File: config.mk
export PLATFORM = asap7
export DESIGN_NAME = rv32_fetch_stage
export DESIGN_NICKNAME = d
export VERILOG_FILES = /design/src/rtl/rv32_pkg.sv /design/src/rtl/rv32_fetch_stage_fifo.sv /design/src/rtl/rv32_fetch_stage.sv
export SDC_FILE = /design/constraint.sdc
export NUM_CORES = 1
export LEC_CHECK = 0
export CORE_ASPECT_RATIO = 0.8
export CORE_MARGIN = 2
export CORE_UTILIZATION = 36
export CORNER = BC
export DETAILED_ROUTE_END_ITERATION = 7
export DONT_BUFFER_PORTS = 1
export PLACE_DENSITY = 0.6
export SKIP_CTS_REPAIR_TIMING = 1
export SLEW_MARGIN = 20
export SYNTH_ARGS = -nofsm -noshare
export SYNTH_HDL_FRONTEND = slang
export SYNTH_SLANG_ARGS = --single-unit
export TNS_END_PERCENT = 10
File: constraint.sdc
# times in ps, capacitances in fF
create_clock -name clk -period 740 [get_ports clk]
set_clock_uncertainty 10 [all_clocks]
set_input_delay 111 -clock clk [delete_from_list [all_inputs] [get_ports clk]]
set_output_delay 111 -clock clk [all_outputs]
set_load 0.5 [all_outputs]
File: src/rtl/rv32_pkg.sv
`default_nettype none
// ============================================================================
// Module      : rv32_pkg
// Description : Shared constants and types for the RV32 fetch stage.
//               XLEN, the canonical NOP encoding (addi x0,x0,0), the default
//               reset PC and the fetch-buffer entry layout {pc, inst}.
// Revision    : 1.0 - initial release
// ============================================================================
package rv32_pkg;

    localparam int          XLEN             = 32;
    localparam logic [31:0] NOP_INST         = 32'h0000_0013;
    localparam logic [31:0] RESET_PC_DEFAULT = 32'h0000_0000;

    // One buffered instruction together with the PC it was fetched from.
    typedef struct packed {
        logic [XLEN-1:0] pc;
        logic [XLEN-1:0] inst;
    } fetch_entry_t;

endpackage : rv32_pkg
`default_nettype wire

File: src/rtl/rv32_fetch_stage_fifo.sv
`default_nettype none
// ============================================================================
// Module      : fetch_fifo
// Description : Synchronous instruction buffer of DEPTH fetch entries.
//               A synchronous clear has priority over push; pop and push may
//               occur in the same cycle. Reset is asynchronous, active-high.
// Ports       : clk, rst         - clock / async active-high reset
//               i_clear          - empty the buffer at the next edge
//               i_push, i_push_data - write one entry at the tail
//               i_pop            - remove the head entry
//               o_head           - current head entry (valid when o_count!=0)
//               o_count          - number of valid entries, 0..DEPTH
// Revision    : 1.0 - initial release
// ============================================================================
module fetch_fifo
    import rv32_pkg::*;
#(
    parameter int DEPTH = 2
) (
    input  logic                     clk,
    input  logic                     rst,
    input  logic                     i_clear,
    input  logic                     i_push,
    input  fetch_entry_t             i_push_data,
    input  logic                     i_pop,
    output fetch_entry_t             o_head,
    output logic [$clog2(DEPTH):0]   o_count
);

    localparam int PW = $clog2(DEPTH);
    localparam int CW = PW + 1;

    fetch_entry_t    mem_q [DEPTH];
    fetch_entry_t    mem_d [DEPTH];
    logic [PW-1:0]   wr_ptr_q, wr_ptr_d;
    logic [PW-1:0]   rd_ptr_q, rd_ptr_d;
    logic [CW-1:0]   count_q,  count_d;

    logic            w_push;
    logic            w_pop;

    // Guard against over/underflow; the upstream credit logic should never
    // request either, so these only protect the buffer's own invariants.
    assign w_pop  = i_pop  && (count_q != '0);
    assign w_push = i_push && (count_q != CW'(DEPTH) || w_pop);

    always_comb begin
        mem_d    = mem_q;
        wr_ptr_d = wr_ptr_q;
        rd_ptr_d = rd_ptr_q;
        count_d  = count_q;
        if (i_clear) begin
            wr_ptr_d = '0;
            rd_ptr_d = '0;
            count_d  = '0;
        end else begin
            if (w_push) begin
                mem_d[wr_ptr_q] = i_push_data;
                wr_ptr_d        = wr_ptr_q + PW'(1);
            end
            if (w_pop) begin
                rd_ptr_d = rd_ptr_q + PW'(1);
            end
            count_d = count_q + CW'(w_push) - CW'(w_pop);
        end
    end

    always_ff @(posedge clk or posedge rst) begin
        if (rst) begin
            for (int i = 0; i < DEPTH; i++) begin
                mem_q[i] <= '0;
            end
            wr_ptr_q <= '0;
            rd_ptr_q <= '0;
            count_q  <= '0;
        end else begin
            mem_q    <= mem_d;
            wr_ptr_q <= wr_ptr_d;
            rd_ptr_q <= rd_ptr_d;
            count_q  <= count_d;
        end
    end

    assign o_head  = mem_q[rd_ptr_q];
    assign o_count = count_q;

endmodule : fetch_fifo
`default_nettype wire

File: src/rtl/rv32_fetch_stage.sv
`default_nettype none
// ============================================================================
// Module      : rv32_fetch_stage
// Description : Instruction-fetch stage of the 3-stage RV32 pipeline. Owns the
//               word-addressed PC, drives a synchronous instruction memory,
//               buffers responses in a small FIFO and hands them to decode
//               over a valid/ready handshake. Redirects from execute flush
//               the buffer and any in-flight response.
// Ports       : clk, reset        - clock / async active-high reset
//               imem_req/addr     - imem read request and word address
//               imem_rdata        - imem data, valid the cycle after a request
//               if_valid/inst/pc  - head of the instruction buffer to decode
//               id_ready          - decode accepts the head this cycle
//               redirect_valid/pc - PC change request from execute
// Revision    : 1.0 - initial release
// ============================================================================
module rv32_fetch_stage
    import rv32_pkg::*;
#(
    parameter logic [31:0] RESET_PC = RESET_PC_DEFAULT,
    parameter int          DEPTH    = 2,
    parameter int          IMEM_AW  = 10
) (
    input  logic                clk,
    input  logic                reset,
    output logic                imem_req,
    output logic [IMEM_AW-1:0]  imem_addr,
    input  logic [XLEN-1:0]     imem_rdata,
    output logic                if_valid,
    output logic [XLEN-1:0]     if_inst,
    output logic [XLEN-1:0]     if_pc,
    input  logic                id_ready,
    input  logic                redirect_valid,
    input  logic [XLEN-1:0]     redirect_pc
);

    localparam int CW = $clog2(DEPTH) + 1;
    localparam int UW = CW + 1;

    logic [XLEN-1:0] pc_q,          pc_d;
    logic            inflight_q,    inflight_d;
    logic [XLEN-1:0] inflight_pc_q, inflight_pc_d;

    logic [CW-1:0]   w_count;
    fetch_entry_t    w_head;
    fetch_entry_t    w_push_data;
    logic            w_valid;
    logic            w_pop;
    logic            w_push;
    logic            w_issue;
    logic [UW-1:0]   w_used;

    assign w_valid = (w_count != '0);
    assign w_pop   = w_valid && id_ready;

    // Credit check: slots already occupied or promised to an in-flight
    // response, less the one leaving this cycle. Issuing only while this is
    // below DEPTH guarantees a response never lands in a full buffer.
    assign w_used  = UW'(w_count) + UW'(inflight_q) - UW'(w_pop);
    assign w_issue = !redirect_valid && (w_used < UW'(DEPTH));

    // A response arriving during a redirect belongs to the old path.
    assign w_push      = inflight_q && !redirect_valid;
    assign w_push_data = '{pc: inflight_pc_q, inst: imem_rdata};

    always_comb begin
        pc_d          = pc_q;
        inflight_d    = w_issue;
        inflight_pc_d = inflight_pc_q;
        if (redirect_valid) begin
            pc_d = redirect_pc;
        end else if (w_issue) begin
            pc_d          = pc_q + 32'd1;
            inflight_pc_d = pc_q;
        end
    end

    always_ff @(posedge clk or posedge reset) begin
        if (reset) begin
            pc_q          <= RESET_PC;
            inflight_q    <= 1'b0;
            inflight_pc_q <= '0;
        end else begin
            pc_q          <= pc_d;
            inflight_q    <= inflight_d;
            inflight_pc_q <= inflight_pc_d;
        end
    end

    fetch_fifo #(
        .DEPTH (DEPTH)
    ) u_fifo (
        .clk         (clk),
        .rst         (reset),
        .i_clear     (redirect_valid),
        .i_push      (w_push),
        .i_push_data (w_push_data),
        .i_pop       (w_pop),
        .o_head      (w_head),
        .o_count     (w_count)
    );

    // The credit term is non-zero while reset is held, so the request is
    // masked to keep imem idle until reset releases.
    assign imem_req  = w_issue && !reset;
    assign imem_addr = pc_q[IMEM_AW-1:0];

    assign if_valid  = w_valid;
    assign if_inst   = w_valid ? w_head.inst : NOP_INST;
    assign if_pc     = w_valid ? w_head.pc   : '0;

endmodule : rv32_fetch_stage
`default_nettype wire

==> summary.md, run 1 <==
| Metric | Value |
|---|---|
| CP Class | `flop to output pin` |
| # diodes | `0` |
| WL/cell | `approximately 2.5 um` |
| Startpoint Class | `flop` |
| Clk Latency, worst-skew pair | `65 ps` |
| Final instance area | `161 um2` |
| Slew headroom | `0.307` |
| Post-route ant nets | `0` |
| Hold slack | `28.9 ps` |
| Post-DR vias/cell | `7.24` |
| IO Port Bufs | `0` |
| Maximum vdd ir drop | `roughly 3100 uV` |
| Final setup fails | `0` |
| Placer Congestion | `0.547` |
| Clk root buf | `BUFx8` |
| PnR Total Power | `1.39 mW` |
| Congestion Overflow GR | `0` |
| M3 WL | `roughly 1400 um` |
| Setup slack at placement | `256 ps` |
| Syn. warnings | `1` |
| Levels on crit path | `5` |
| Fin crit share | `0.672` |
| DP HPWL | `2080 um` |
| # rows | `66` |
| Post-synthesis sequential area ratio | `0.509` |
| Non-Filler Instances | `1264` |
| Critical path fanouts, max | `44` |
| Drt drc | `0` |
| Crit path arrival time | `roughly 380 ps` |
| Mapped cell area | `between 100 and 150 um2` |
| Io pins | `144` |
| Placed Cells | `1233` |
| CP top delay family | `simple AND/OR/NAND/NOR gates` |
| Status | `finished, final reports clean` |
| HP Class | `input port to async pin` |
| Ys flop type | `DFFASRHQNx1` |
| CP endpoint kind | `output pin` |
| WP buf/inv | `1` |
| Die Wd | `around 27 um` |
| Slowest cell on crit path | `OR2x2` |
| Final #Nets | `1188` |
| Synthesis-to-layout area growth | `10.0%` |
| # H-tree levels | `4` |
| Synthesized area per cell | `0.150 um2` |
| Count of cell types in the netlist | `28` |
| Via count | `9155` |
| M2 WL | `1290 um` |
| Core Util, Final | `0.402` |
| Commonest cells post-synth | `DFFASRHQNx1, NAND2x1, OA21x2, AND2x2, INVx1` |
| Max-slew violations | `0` |
| Post-synth top area cell | `DFFASRHQNx1` |
| DR WL M4 | `295 um` |
| Core Area | `401 um2` |
| Final worst setup slack | `242 ps` |
| Initial DRC Count | `201` |
| Worst-path clk slew | `12 ps` |
| First-pass DRT Iterations | `4` |
| Slew @ Worst Pin | `222 ps` |
| Largest cells by area after synthesis | `DFFASRHQNx1, NAND2x1, OA21x2` |
| Share of cells above drive strength 1 | `0.330` |
| Num CTS Buffers | `17` |
| Die Area | `586 um2` |
| First-pass GRT wire length | `4680 um` |
| RSZ-0062 raised after global routing | `false` |
| Fill cells | `1950` |
| Final Hold Fails | `0` |
| CTS max path bufs | `2` |
| # clock sinks | `roughly 200` |
| Fmax | `2.01 GHz` |
| Required @ worst endpoint | `619 ps` |
| Post-Route WL | `3110 um` |
| PwrDens | `about 8600 mW/mm2` |
| FF-to-FF setup slack | `350 ps` |
| CTS tree | `done` |
| Worst-path cell chain | `OA21x2, OAI21x1, OR2x2, INVx1, AND2x2` |
| Setup tns final | `0 ps` |
| Total GRT Usage | `0.0641` |
| Synth top area share | `0.509` |
| Vias in the first global route | `just under 8000` |
| Tmin final | `498 ps` |
| Seq cells post-synth | `about 200` |
| Largest net degree at the start of global routing | `125` |
| Cells after synthesis | `977` |
| Pleak | `81.1 nW` |
| Placed cell area | `154 um2` |
| Max Cap Viol | `0` |
| Post-synth ARST share | `1.00` |
| Initial Utilization | `0.366` |
| Path depth of the worst reg2reg path | `7` |
| Count leader, synth | `DFFASRHQNx1` |
| Die Height | `roughly 22 um` |
| Crit path largest cell delay | `85 ps` |
==> where the power goes <==
part | switching (mW) | internal, mW | leakage [nW]
registers | 0.0826 | 0.548 | 23.9
logic | 0.156 | 0.181 | 50.2
clock network | 0.170 | 0.254 | 6.95
==> metal layers <==
| layer | GRT usage | share of wire | up-vias |
|---|---|---|---|
| M1 | - | - | 3300 |
| M2 | 0.154 | 0.42 | 5297 |
| M3 | 0.112 | 0.44 | 441 |
| M4 | 0.0300 | 0.095 | 113 |
| M5 | 0.0219 | 0.048 | 2 |
| M6 | 0 | 0 | 2 |
| M7 | 0 | 0 | - |
==> path summary, 6_finish.rpt <==
| path | from | end |
|---|---|---|
| max | u_fifo.o_count[0] | imem_req |
| min reg2reg | u_fifo.mem_q[96] | u_fifo.mem_q[96] |
| max reg2reg | u_fifo.o_count[0] | inflight_pc_q[28] |
| min in group clk | u_fifo.mem_q[96] | u_fifo.mem_q[96] |
| min | reset | u_fifo.mem_q[98] |
| max in group asynchronous | reset | u_fifo.mem_q[61] |
==> worst register-to-register path: stages, from the launching register on <==
cell,delay (ps)
DFFASRHQNx1,60
OA21x2,24
OAI21x1,71
OR2x2,105
INVx1,37
BUFx3,32
AND2x2,24
AOI21x1,9
==> area by class of cell <==
cell class,count,area (um2),area share
clock buffer,24,6.44,0.0399
tie,197,8.62,0.0534
timing repair buffer,8,0.816,0.00506
multi-input combinational,617,62.5,0.387
inverter,82,3.62,0.0224
tap,132,3.85,0.0238
clock inverter,7,0.933,0.00578
sequential,197,74.7,0.462
==> state kept, by name (all words and copies together), names as in the netlist <==
signal / flops
pc_q: 32
u_fifo.o_count: 2
inflight_pc_q: 32
u_fifo.mem_q: 128
u_fifo.wr_ptr_q: 1
inflight_q: 1
u_fifo.rd_ptr_q: 1
==> layout by cell type, fill, tap and decap left out <==
| master | instances |
|---|---|
| AO22x1 | 2 |
| BUFx6f | 2 |
| INVx5 | 6 |
| CKINVDCx5p33 | 1 |
| OR2x2 | 33 |
| AOI211x1 | 1 |
| OR4x2 | 8 |
| OR3x1 | 18 |
| AO31x2 | 2 |
| OR3x2 | 1 |
| BUFx3 | 6 |
| OR3x4 | 2 |
| OAI21x1 | 6 |
| OR4x1 | 9 |
| AND3x1 | 6 |
| BUFx12 | 2 |
| XOR2x2 | 18 |
| OR2x4 | 1 |
| TIEHIx1 | 197 |
| AOI21x1 | 55 |
| OA31x2 | 1 |
| OA21x2 | 112 |
| OA211x2 | 64 |
| OR5x1 | 7 |
| XNOR2x2 | 6 |
| NOR3x1 | 3 |
| AND3x2 | 1 |
| AND2x2 | 84 |
| BUFx2 | 2 |
| BUFx16f | 16 |
| NAND2x1 | 143 |
| AO21x1 | 34 |
| INVx3 | 1 |
| INVx1 | 81 |
| DFFASRHQNx1 | 197 |
| BUFx8 | 4 |
==> kinds of logic after synthesis <==
family / after synthesis / share of synthesized area
AO/OA/AOI/OAI: 277 / 0.205
XOR/XNOR: 24 / 0.0262
buffers and inverters: 162 / 0.0649
flip-flops: 197 / 0.509
other: 1 / 0.000298
AND/OR/NAND/NOR: 316 / 0.195
(Power assumes the default switching activity.)
==> run 2: changes to the inputs <==
Settings changed: ABC_AREA from default to 1.
Clock period 740 ps to 460 ps, I/O delays scaled along.
==> summary.md, run 2 <==
| Metric | Value |
|---|---|
| Biggest regs | `u_fifo.mem_q (128), inflight_pc_q (32), pc_q (32)` |
| CTS max path bufs | `2 (unchanged)` |
| Placer Congestion | `0.554 (+1.3%)` |
| Ys flop type | `DFFASRHQNx1` |
| Largest cells by area after synthesis | `DFFASRHQNx1, AO21x1, AOI21x1` |
| Critical path fanouts, max | `66 (+50%)` |
| Die Wd | `27.1 um (+2.1%)` |
| DP HPWL | `2440 um (+18%)` |
| Fin crit share | `0.751` |
| Post-synth ARST share | `1.00 (unchanged)` |
| Maximum vdd ir drop | `4860 uV (+55%)` |
| Critical path origin | `u_fifo.o_count[0]` |
| Worst-path clk slew | `13 ps (+2 ps)` |
| Count leader, synth | `DFFASRHQNx1` |
| Clk Latency, worst-skew pair | `63 ps (-3 ps)` |
| CP Class | `flop to output pin` |
| PwrDens | `13100 mW/mm2 (+52%)` |
| IO Port Bufs | `0 (unchanged)` |
| Die Area | `611 um2 (+4.2%)` |
| Num CTS Buffers | `17 (unchanged)` |
| Vias in the first global route | `8685 (+11%)` |
| Count of cell types in the netlist | `30 (+7.1%)` |
| Post-route ant nets | `0 (unchanged)` |
| Slew @ Worst Pin | `250 ps (+27.7 ps)` |
| # rows | `67 (+1.5%)` |
| Final #Nets | `1309 (+10%)` |
| Commonest cells post-synth | `DFFASRHQNx1, AO21x1, NOR2x1, AOI21x1, NAND2x1` |
| Cells after synthesis | `1033 (+5.7%)` |
| Synthesis-to-layout area growth | `12.6%` |
| Setup tns final | `0 ps (unchanged)` |
| Syn. warnings | `1 (unchanged)` |
| Status | `finished, final reports clean` |
| Post-synthesis sequential area ratio | `0.485 (-0.0242)` |
| Max Cap Viol | `0 (unchanged)` |
| Largest net degree at the start of global routing | `70 (-44%)` |
| CP endpoint kind | `output pin` |
| Core Area | `417 um2 (+3.9%)` |
| # diodes | `0 (unchanged)` |
| Congestion Overflow GR | `0 (unchanged)` |
| Slew headroom | `0.220 (-0.0864)` |
| HP Class | `input port to flop` |
| # H-tree levels | `4 (unchanged)` |
| Io pins | `144 (unchanged)` |
| RSZ-0062 raised after global routing | `false` |
| Final setup fails | `0 (unchanged)` |
| Post-Route WL | `3660 um (+18%)` |
| Final Hold Fails | `0 (unchanged)` |
| Crit path capture | `if_pc[29]` |
| Drt drc | `0 (unchanged)` |
| Largest register FFs | `128 (unchanged)` |
| Max-slew violations | `0 (unchanged)` |
| Post-DR vias/cell | `7.45 (+2.9%)` |
| Mapped cell area | `154 um2 (+5.0%)` |
| Crit path arrival time | `267 ps (-110 ps)` |
| Seq cells post-synth | `197 (unchanged)` |
| Initial DRC Count | `268 (+33%)` |
| M3 WL | `1570 um (+14%)` |
| Required @ worst endpoint | `381 ps (-238 ps)` |
| FF-to-FF setup slack | `161 ps (-190 ps)` |
| # clock sinks | `197 (unchanged)` |
| Path depth of the worst reg2reg path | `8 (+1)` |
| Setup slack at placement | `169 ps (-87.6 ps)` |
| Die Height | `22.5 um (+2.0%)` |
| Tmin final | `346 ps` |
| First-pass DRT Iterations | `4 (unchanged)` |
| CTS tree | `done` |
| Most flop-heavy register | `u_fifo.mem_q` |
| Fmax | `2.89 GHz` |
| M2 WL | `1540 um (+19%)` |
| Initial Utilization | `0.369 (+0.00369)` |
| Total GRT Usage | `0.0723 (+0.00815)` |
| Clk root buf | `BUFx8` |
| Synth top area share | `0.485 (-0.0242)` |
| First-pass GRT wire length | `5480 um (+17%)` |
| Most frequent cells in the layout | `DFFASRHQNx1, TIEHIx1, AO21x1, NOR2x1, AOI21x1` |
| Pleak | `75.1 nW (-7.4%)` |
| Worst r2r dst | `u_fifo.mem_q[92]` |
| R2r startpoint | `u_fifo.o_count[0]` |
| Final worst setup slack | `114 ps (-128 ps)` |
| Via count | `10300 (+13%)` |
| Share of cells above drive strength 1 | `0.148 (-0.181)` |
| Startpoint Class | `flop` |
| DR WL M4 | `416 um (+41%)` |
| WL/cell | `2.64 um (+7.1%)` |
| Synthesized area per cell | `0.149 um2 (-0.69%)` |
| Post-synth top area cell | `DFFASRHQNx1` |
==> run 2: cell type report <==
type / count / area (um2)
tie: 197 / 8.62
sequential: 197 / 74.7
fill: 2029 / 244
multi-input combinational: 696 / 70.2
timing repair buffer: 74 / 5.85
tap: 134 / 3.91
clock inverter: 11 / 1.46
clock buffer: 21 / 6.18
inverter: 58 / 2.71
==> run 2: where the power goes <==
group	internal [mW]	switching (mW)
combinational	0.267	0.295
sequential	0.859	0.172
clock	0.402	0.284
total	1.53	0.751
==> run 2: cell families (layout without fill, tap and decap cells) <==
group	after synthesis	in the layout	share of synthesized area
flip-flops	197	197	0.485
other	1	197	0.000284
AO/OA/AOI/OAI	414	414	0.282
buffers and inverters	139	164	0.0601
AND/OR/NAND/NOR	268	268	0.158
XOR/XNOR	14	14	0.0146
==> run 2: through the flow <==
step	instances	utilization	cell area [um2]	hold slack (ps)	power, mW
5_1_grt	1388	0.416	174	-0.700	2.35
3_5_place_dp	1293	0.387	161	28.8	1.59
3_3_place_gp	1293	0.387	161	28.3	1.58
2_1_floorplan	1229	-	163	27.2	1.54
6_report	1388	0.416	174	5.65	2.28
4_1_cts	1325	0.405	169	-7.66	2.27
==> run 2: how the worst min path moves through the flow <==
stage	startpoint	endpoint	depth (start not counted)
6_report	redirect_valid	pc_q[10]	2
5_1_grt	redirect_valid	pc_q[9]	2
4_1_cts	redirect_pc[0]	pc_q[0]	2
3_5_place_dp	u_fifo.mem_q[39]	u_fifo.mem_q[39]	1
3_3_place_gp	u_fifo.mem_q[33]	u_fifo.mem_q[33]	1
2_1_floorplan	u_fifo.mem_q[33]	u_fifo.mem_q[33]	1
==> run 2: critical path, cell delays in order (launching register included) <==
cell and delay, ps:
DFFASRHQNx1 53, AND2x2 80, AO21x1 37, AOI21x1 13
==> run 2: routing by layer <==
metal,GRT usage,share of wire
M7,0,0
M6,0,0
M5,0.0247,0.036
M4,0.0370,0.11
M3,0.117,0.43
M2,0.181,0.42
==> run 3: changes to the inputs <==
Settings changed: PLACE_DENSITY 0.6 to 0.61.
Clock period 460 ps to 290 ps, I/O delays scaled along.
==> summary.md, run 3 (synthesis results as in run 2) <==
| Metric | Value |
|---|---|
| Status | `finished, final reports clean` |
| Vias in the first global route | `8788 (+1.2%)` |
| Final #Nets | `1499 (+15%)` |
| Setup tns final | `0 ps (unchanged)` |
| Final worst setup slack | `7.68 ps (-107 ps)` |
| Grt M4 use | `0.0346 (-0.00240)` |
| Max-slew violations | `0 (unchanged)` |
| Placer Congestion | `0.584 (+5.4%)` |
| Io pins | `144 (unchanged)` |
| Clk root buf | `BUFx8` |
| GRT busiest layer | `M2` |
| CP endpoint kind | `output pin` |
| Final setup fails | `0 (unchanged)` |
| Total GRT Usage | `0.0720 (-0.000277)` |
| Most frequent cells in the layout | `BUFx2, DFFASRHQNx1, TIEHIx1, AO21x1, NOR2x1` |
| # H-tree levels | `4 (unchanged)` |
| CTS max path bufs | `2 (unchanged)` |
| IO Port Bufs | `0 (unchanged)` |
| Most common cell after layout, fill and taps aside | `BUFx2` |
| Maximum vdd ir drop | `7100 uV (+46%)` |
| Initial Utilization | `0.369 (unchanged)` |
| Post-Route WL | `3880 um (+5.8%)` |
| Post-route ant nets | `0 (unchanged)` |
| Startpoint Class | `flop` |
| Initial DRC Count | `288 (+7.5%)` |
| Share of cells above drive strength 1 | `0.261 (+0.113)` |
| Non-Filler Instances | `1578 (+14%)` |
| Tmin final | `282 ps` |
| Worst-path clk slew | `12 ps (about the same)` |
| Global routing usage on M3 | `0.117 (about the same)` |
| PnR Total Power | `3.72 mW (+63%)` |
| First-pass DRT Iterations | `5 (+1)` |
| Fmax | `3.54 GHz` |
| Placed cell area | `164 um2 (+1.3%)` |
| Biggest regs | `u_fifo.mem_q (128), inflight_pc_q (32), pc_q (32)` |
| Clk Latency, worst-skew pair | `64 ps (about the same)` |
| R2r startpoint | `u_fifo.o_count[0]` |
| PwrDens | `19800 mW/mm2 (+50%)` |
| HP Start | `id_ready` |
| Die Height | `22.5 um (unchanged)` |
| Largest register FFs | `128 (unchanged)` |
| Pleak | `86.0 nW (+15%)` |
| CTS tree | `done` |
| Post-DR vias/cell | `7.12 (-4.5%)` |
| Critical path fanouts, max | `18 (-73%)` |
| Hold slack | `3.10 ps (-2.54 ps)` |
| Final instance area | `188 um2 (+8.5%)` |
| Core Util, Final | `0.452 (+0.0354)` |
| Via count | `11200 (+8.6%)` |
| FF-to-FF setup slack | `8 ps (-152 ps)` |
| Core Area | `417 um2 (unchanged)` |
| # clock sinks | `197 (unchanged)` |
| WL/cell | `2.46 um (-6.9%)` |
| Placed Cells | `1313 (+1.5%)` |
| # diodes | `0 (unchanged)` |
| Die Area | `611 um2 (unchanged)` |
| Die Wd | `27.1 um (unchanged)` |
| Setup slack at placement | `51.1 ps (-118 ps)` |
| Num CTS Buffers | `17 (unchanged)` |
| Largest net degree at the start of global routing | `70 (unchanged)` |
| Fin crit share | `0.974` |
| M2 Use GR | `0.181 (about the same)` |
| Drt drc | `0 (unchanged)` |
| # rows | `67 (unchanged)` |
| Congestion Overflow GR | `0 (unchanged)` |
| Final Hold Fails | `0 (unchanged)` |
| Slew @ Worst Pin | `152 ps (-97.9 ps)` |
| DP HPWL | `2570 um (+5.1%)` |
| Slew headroom | `0.526 (+0.306)` |
| Critical path origin | `u_fifo.o_count[0]` |
| RSZ-0062 raised after global routing | `true` |
| Max Cap Viol | `0 (unchanged)` |
| Synthesis-to-layout area growth | `22.2%` |
| Required @ worst endpoint | `237 ps (-145 ps)` |
| CP Class | `flop to output pin` |
| HP Class | `input port to flop` |
| First-pass GRT wire length | `5460 um (-0.42%)` |
| Crit path arrival time | `229 ps (-38 ps)` |
| Most flop-heavy register | `u_fifo.mem_q` |
| Fill cells | `2069 (+2.0%)` |
-- run 3: cell count changes in the layout (fill, tap and decap cells not counted), sizes merged --
cell  before  now
BUF       95  286
INV       67   66
-- run 3: final cells by class --
cell class              count  area, um2  share of cell area
tie cells                 197       8.62              0.0458
clock buffers              22       6.09              0.0324
repair buffers            264       20.6               0.109
inverters                  58       2.73              0.0145
clock inverters            10       1.44             0.00766
multi-input cells         696       70.3               0.373
flip-flops and latches    197       74.7               0.397
well taps                 134       3.91              0.0207
-- run 3: path summary, 6_finish.rpt --
kind | to | cells past startpoint
min reg2reg | u_fifo.mem_q[126] | 1
max | imem_req | 7
max in group asynchronous | u_fifo.mem_q[96] | 5
min | u_fifo.o_count[0] | 4
min in group asynchronous | u_fifo.mem_q[38] | 4
max reg2reg | pc_q[5] | 12
-- run 3: report_power, final --
group	switching [mW]	total (mW)	internal, mW
Sequential	0.280	1.64	1.36
Clock	0.454	1.08	0.623
Combinational	0.499	1.00	0.503
Total	1.23	3.72	2.49
-- run 3: per-layer routing --
layer | vias up | part of all wire | wire, um
M2 | 6359 | 0.41 | 1600
M7 | - | 0 | 0
M4 | 117 | 0.11 | 417
M3 | 705 | 0.44 | 1720
M1 | 4053 | - | -
M6 | 0 | 0 | 0
M5 | 0 | 0.036 | 138
-- run 3: critical path: stages, from the launching register on --
cell         delay [ps]
DFFASRHQNx1          53
BUFx3                20
INVx2                 6
OA21x2               19
AOI21x1              12
NAND2x1              18
BUFx10               25
NOR2x2                8
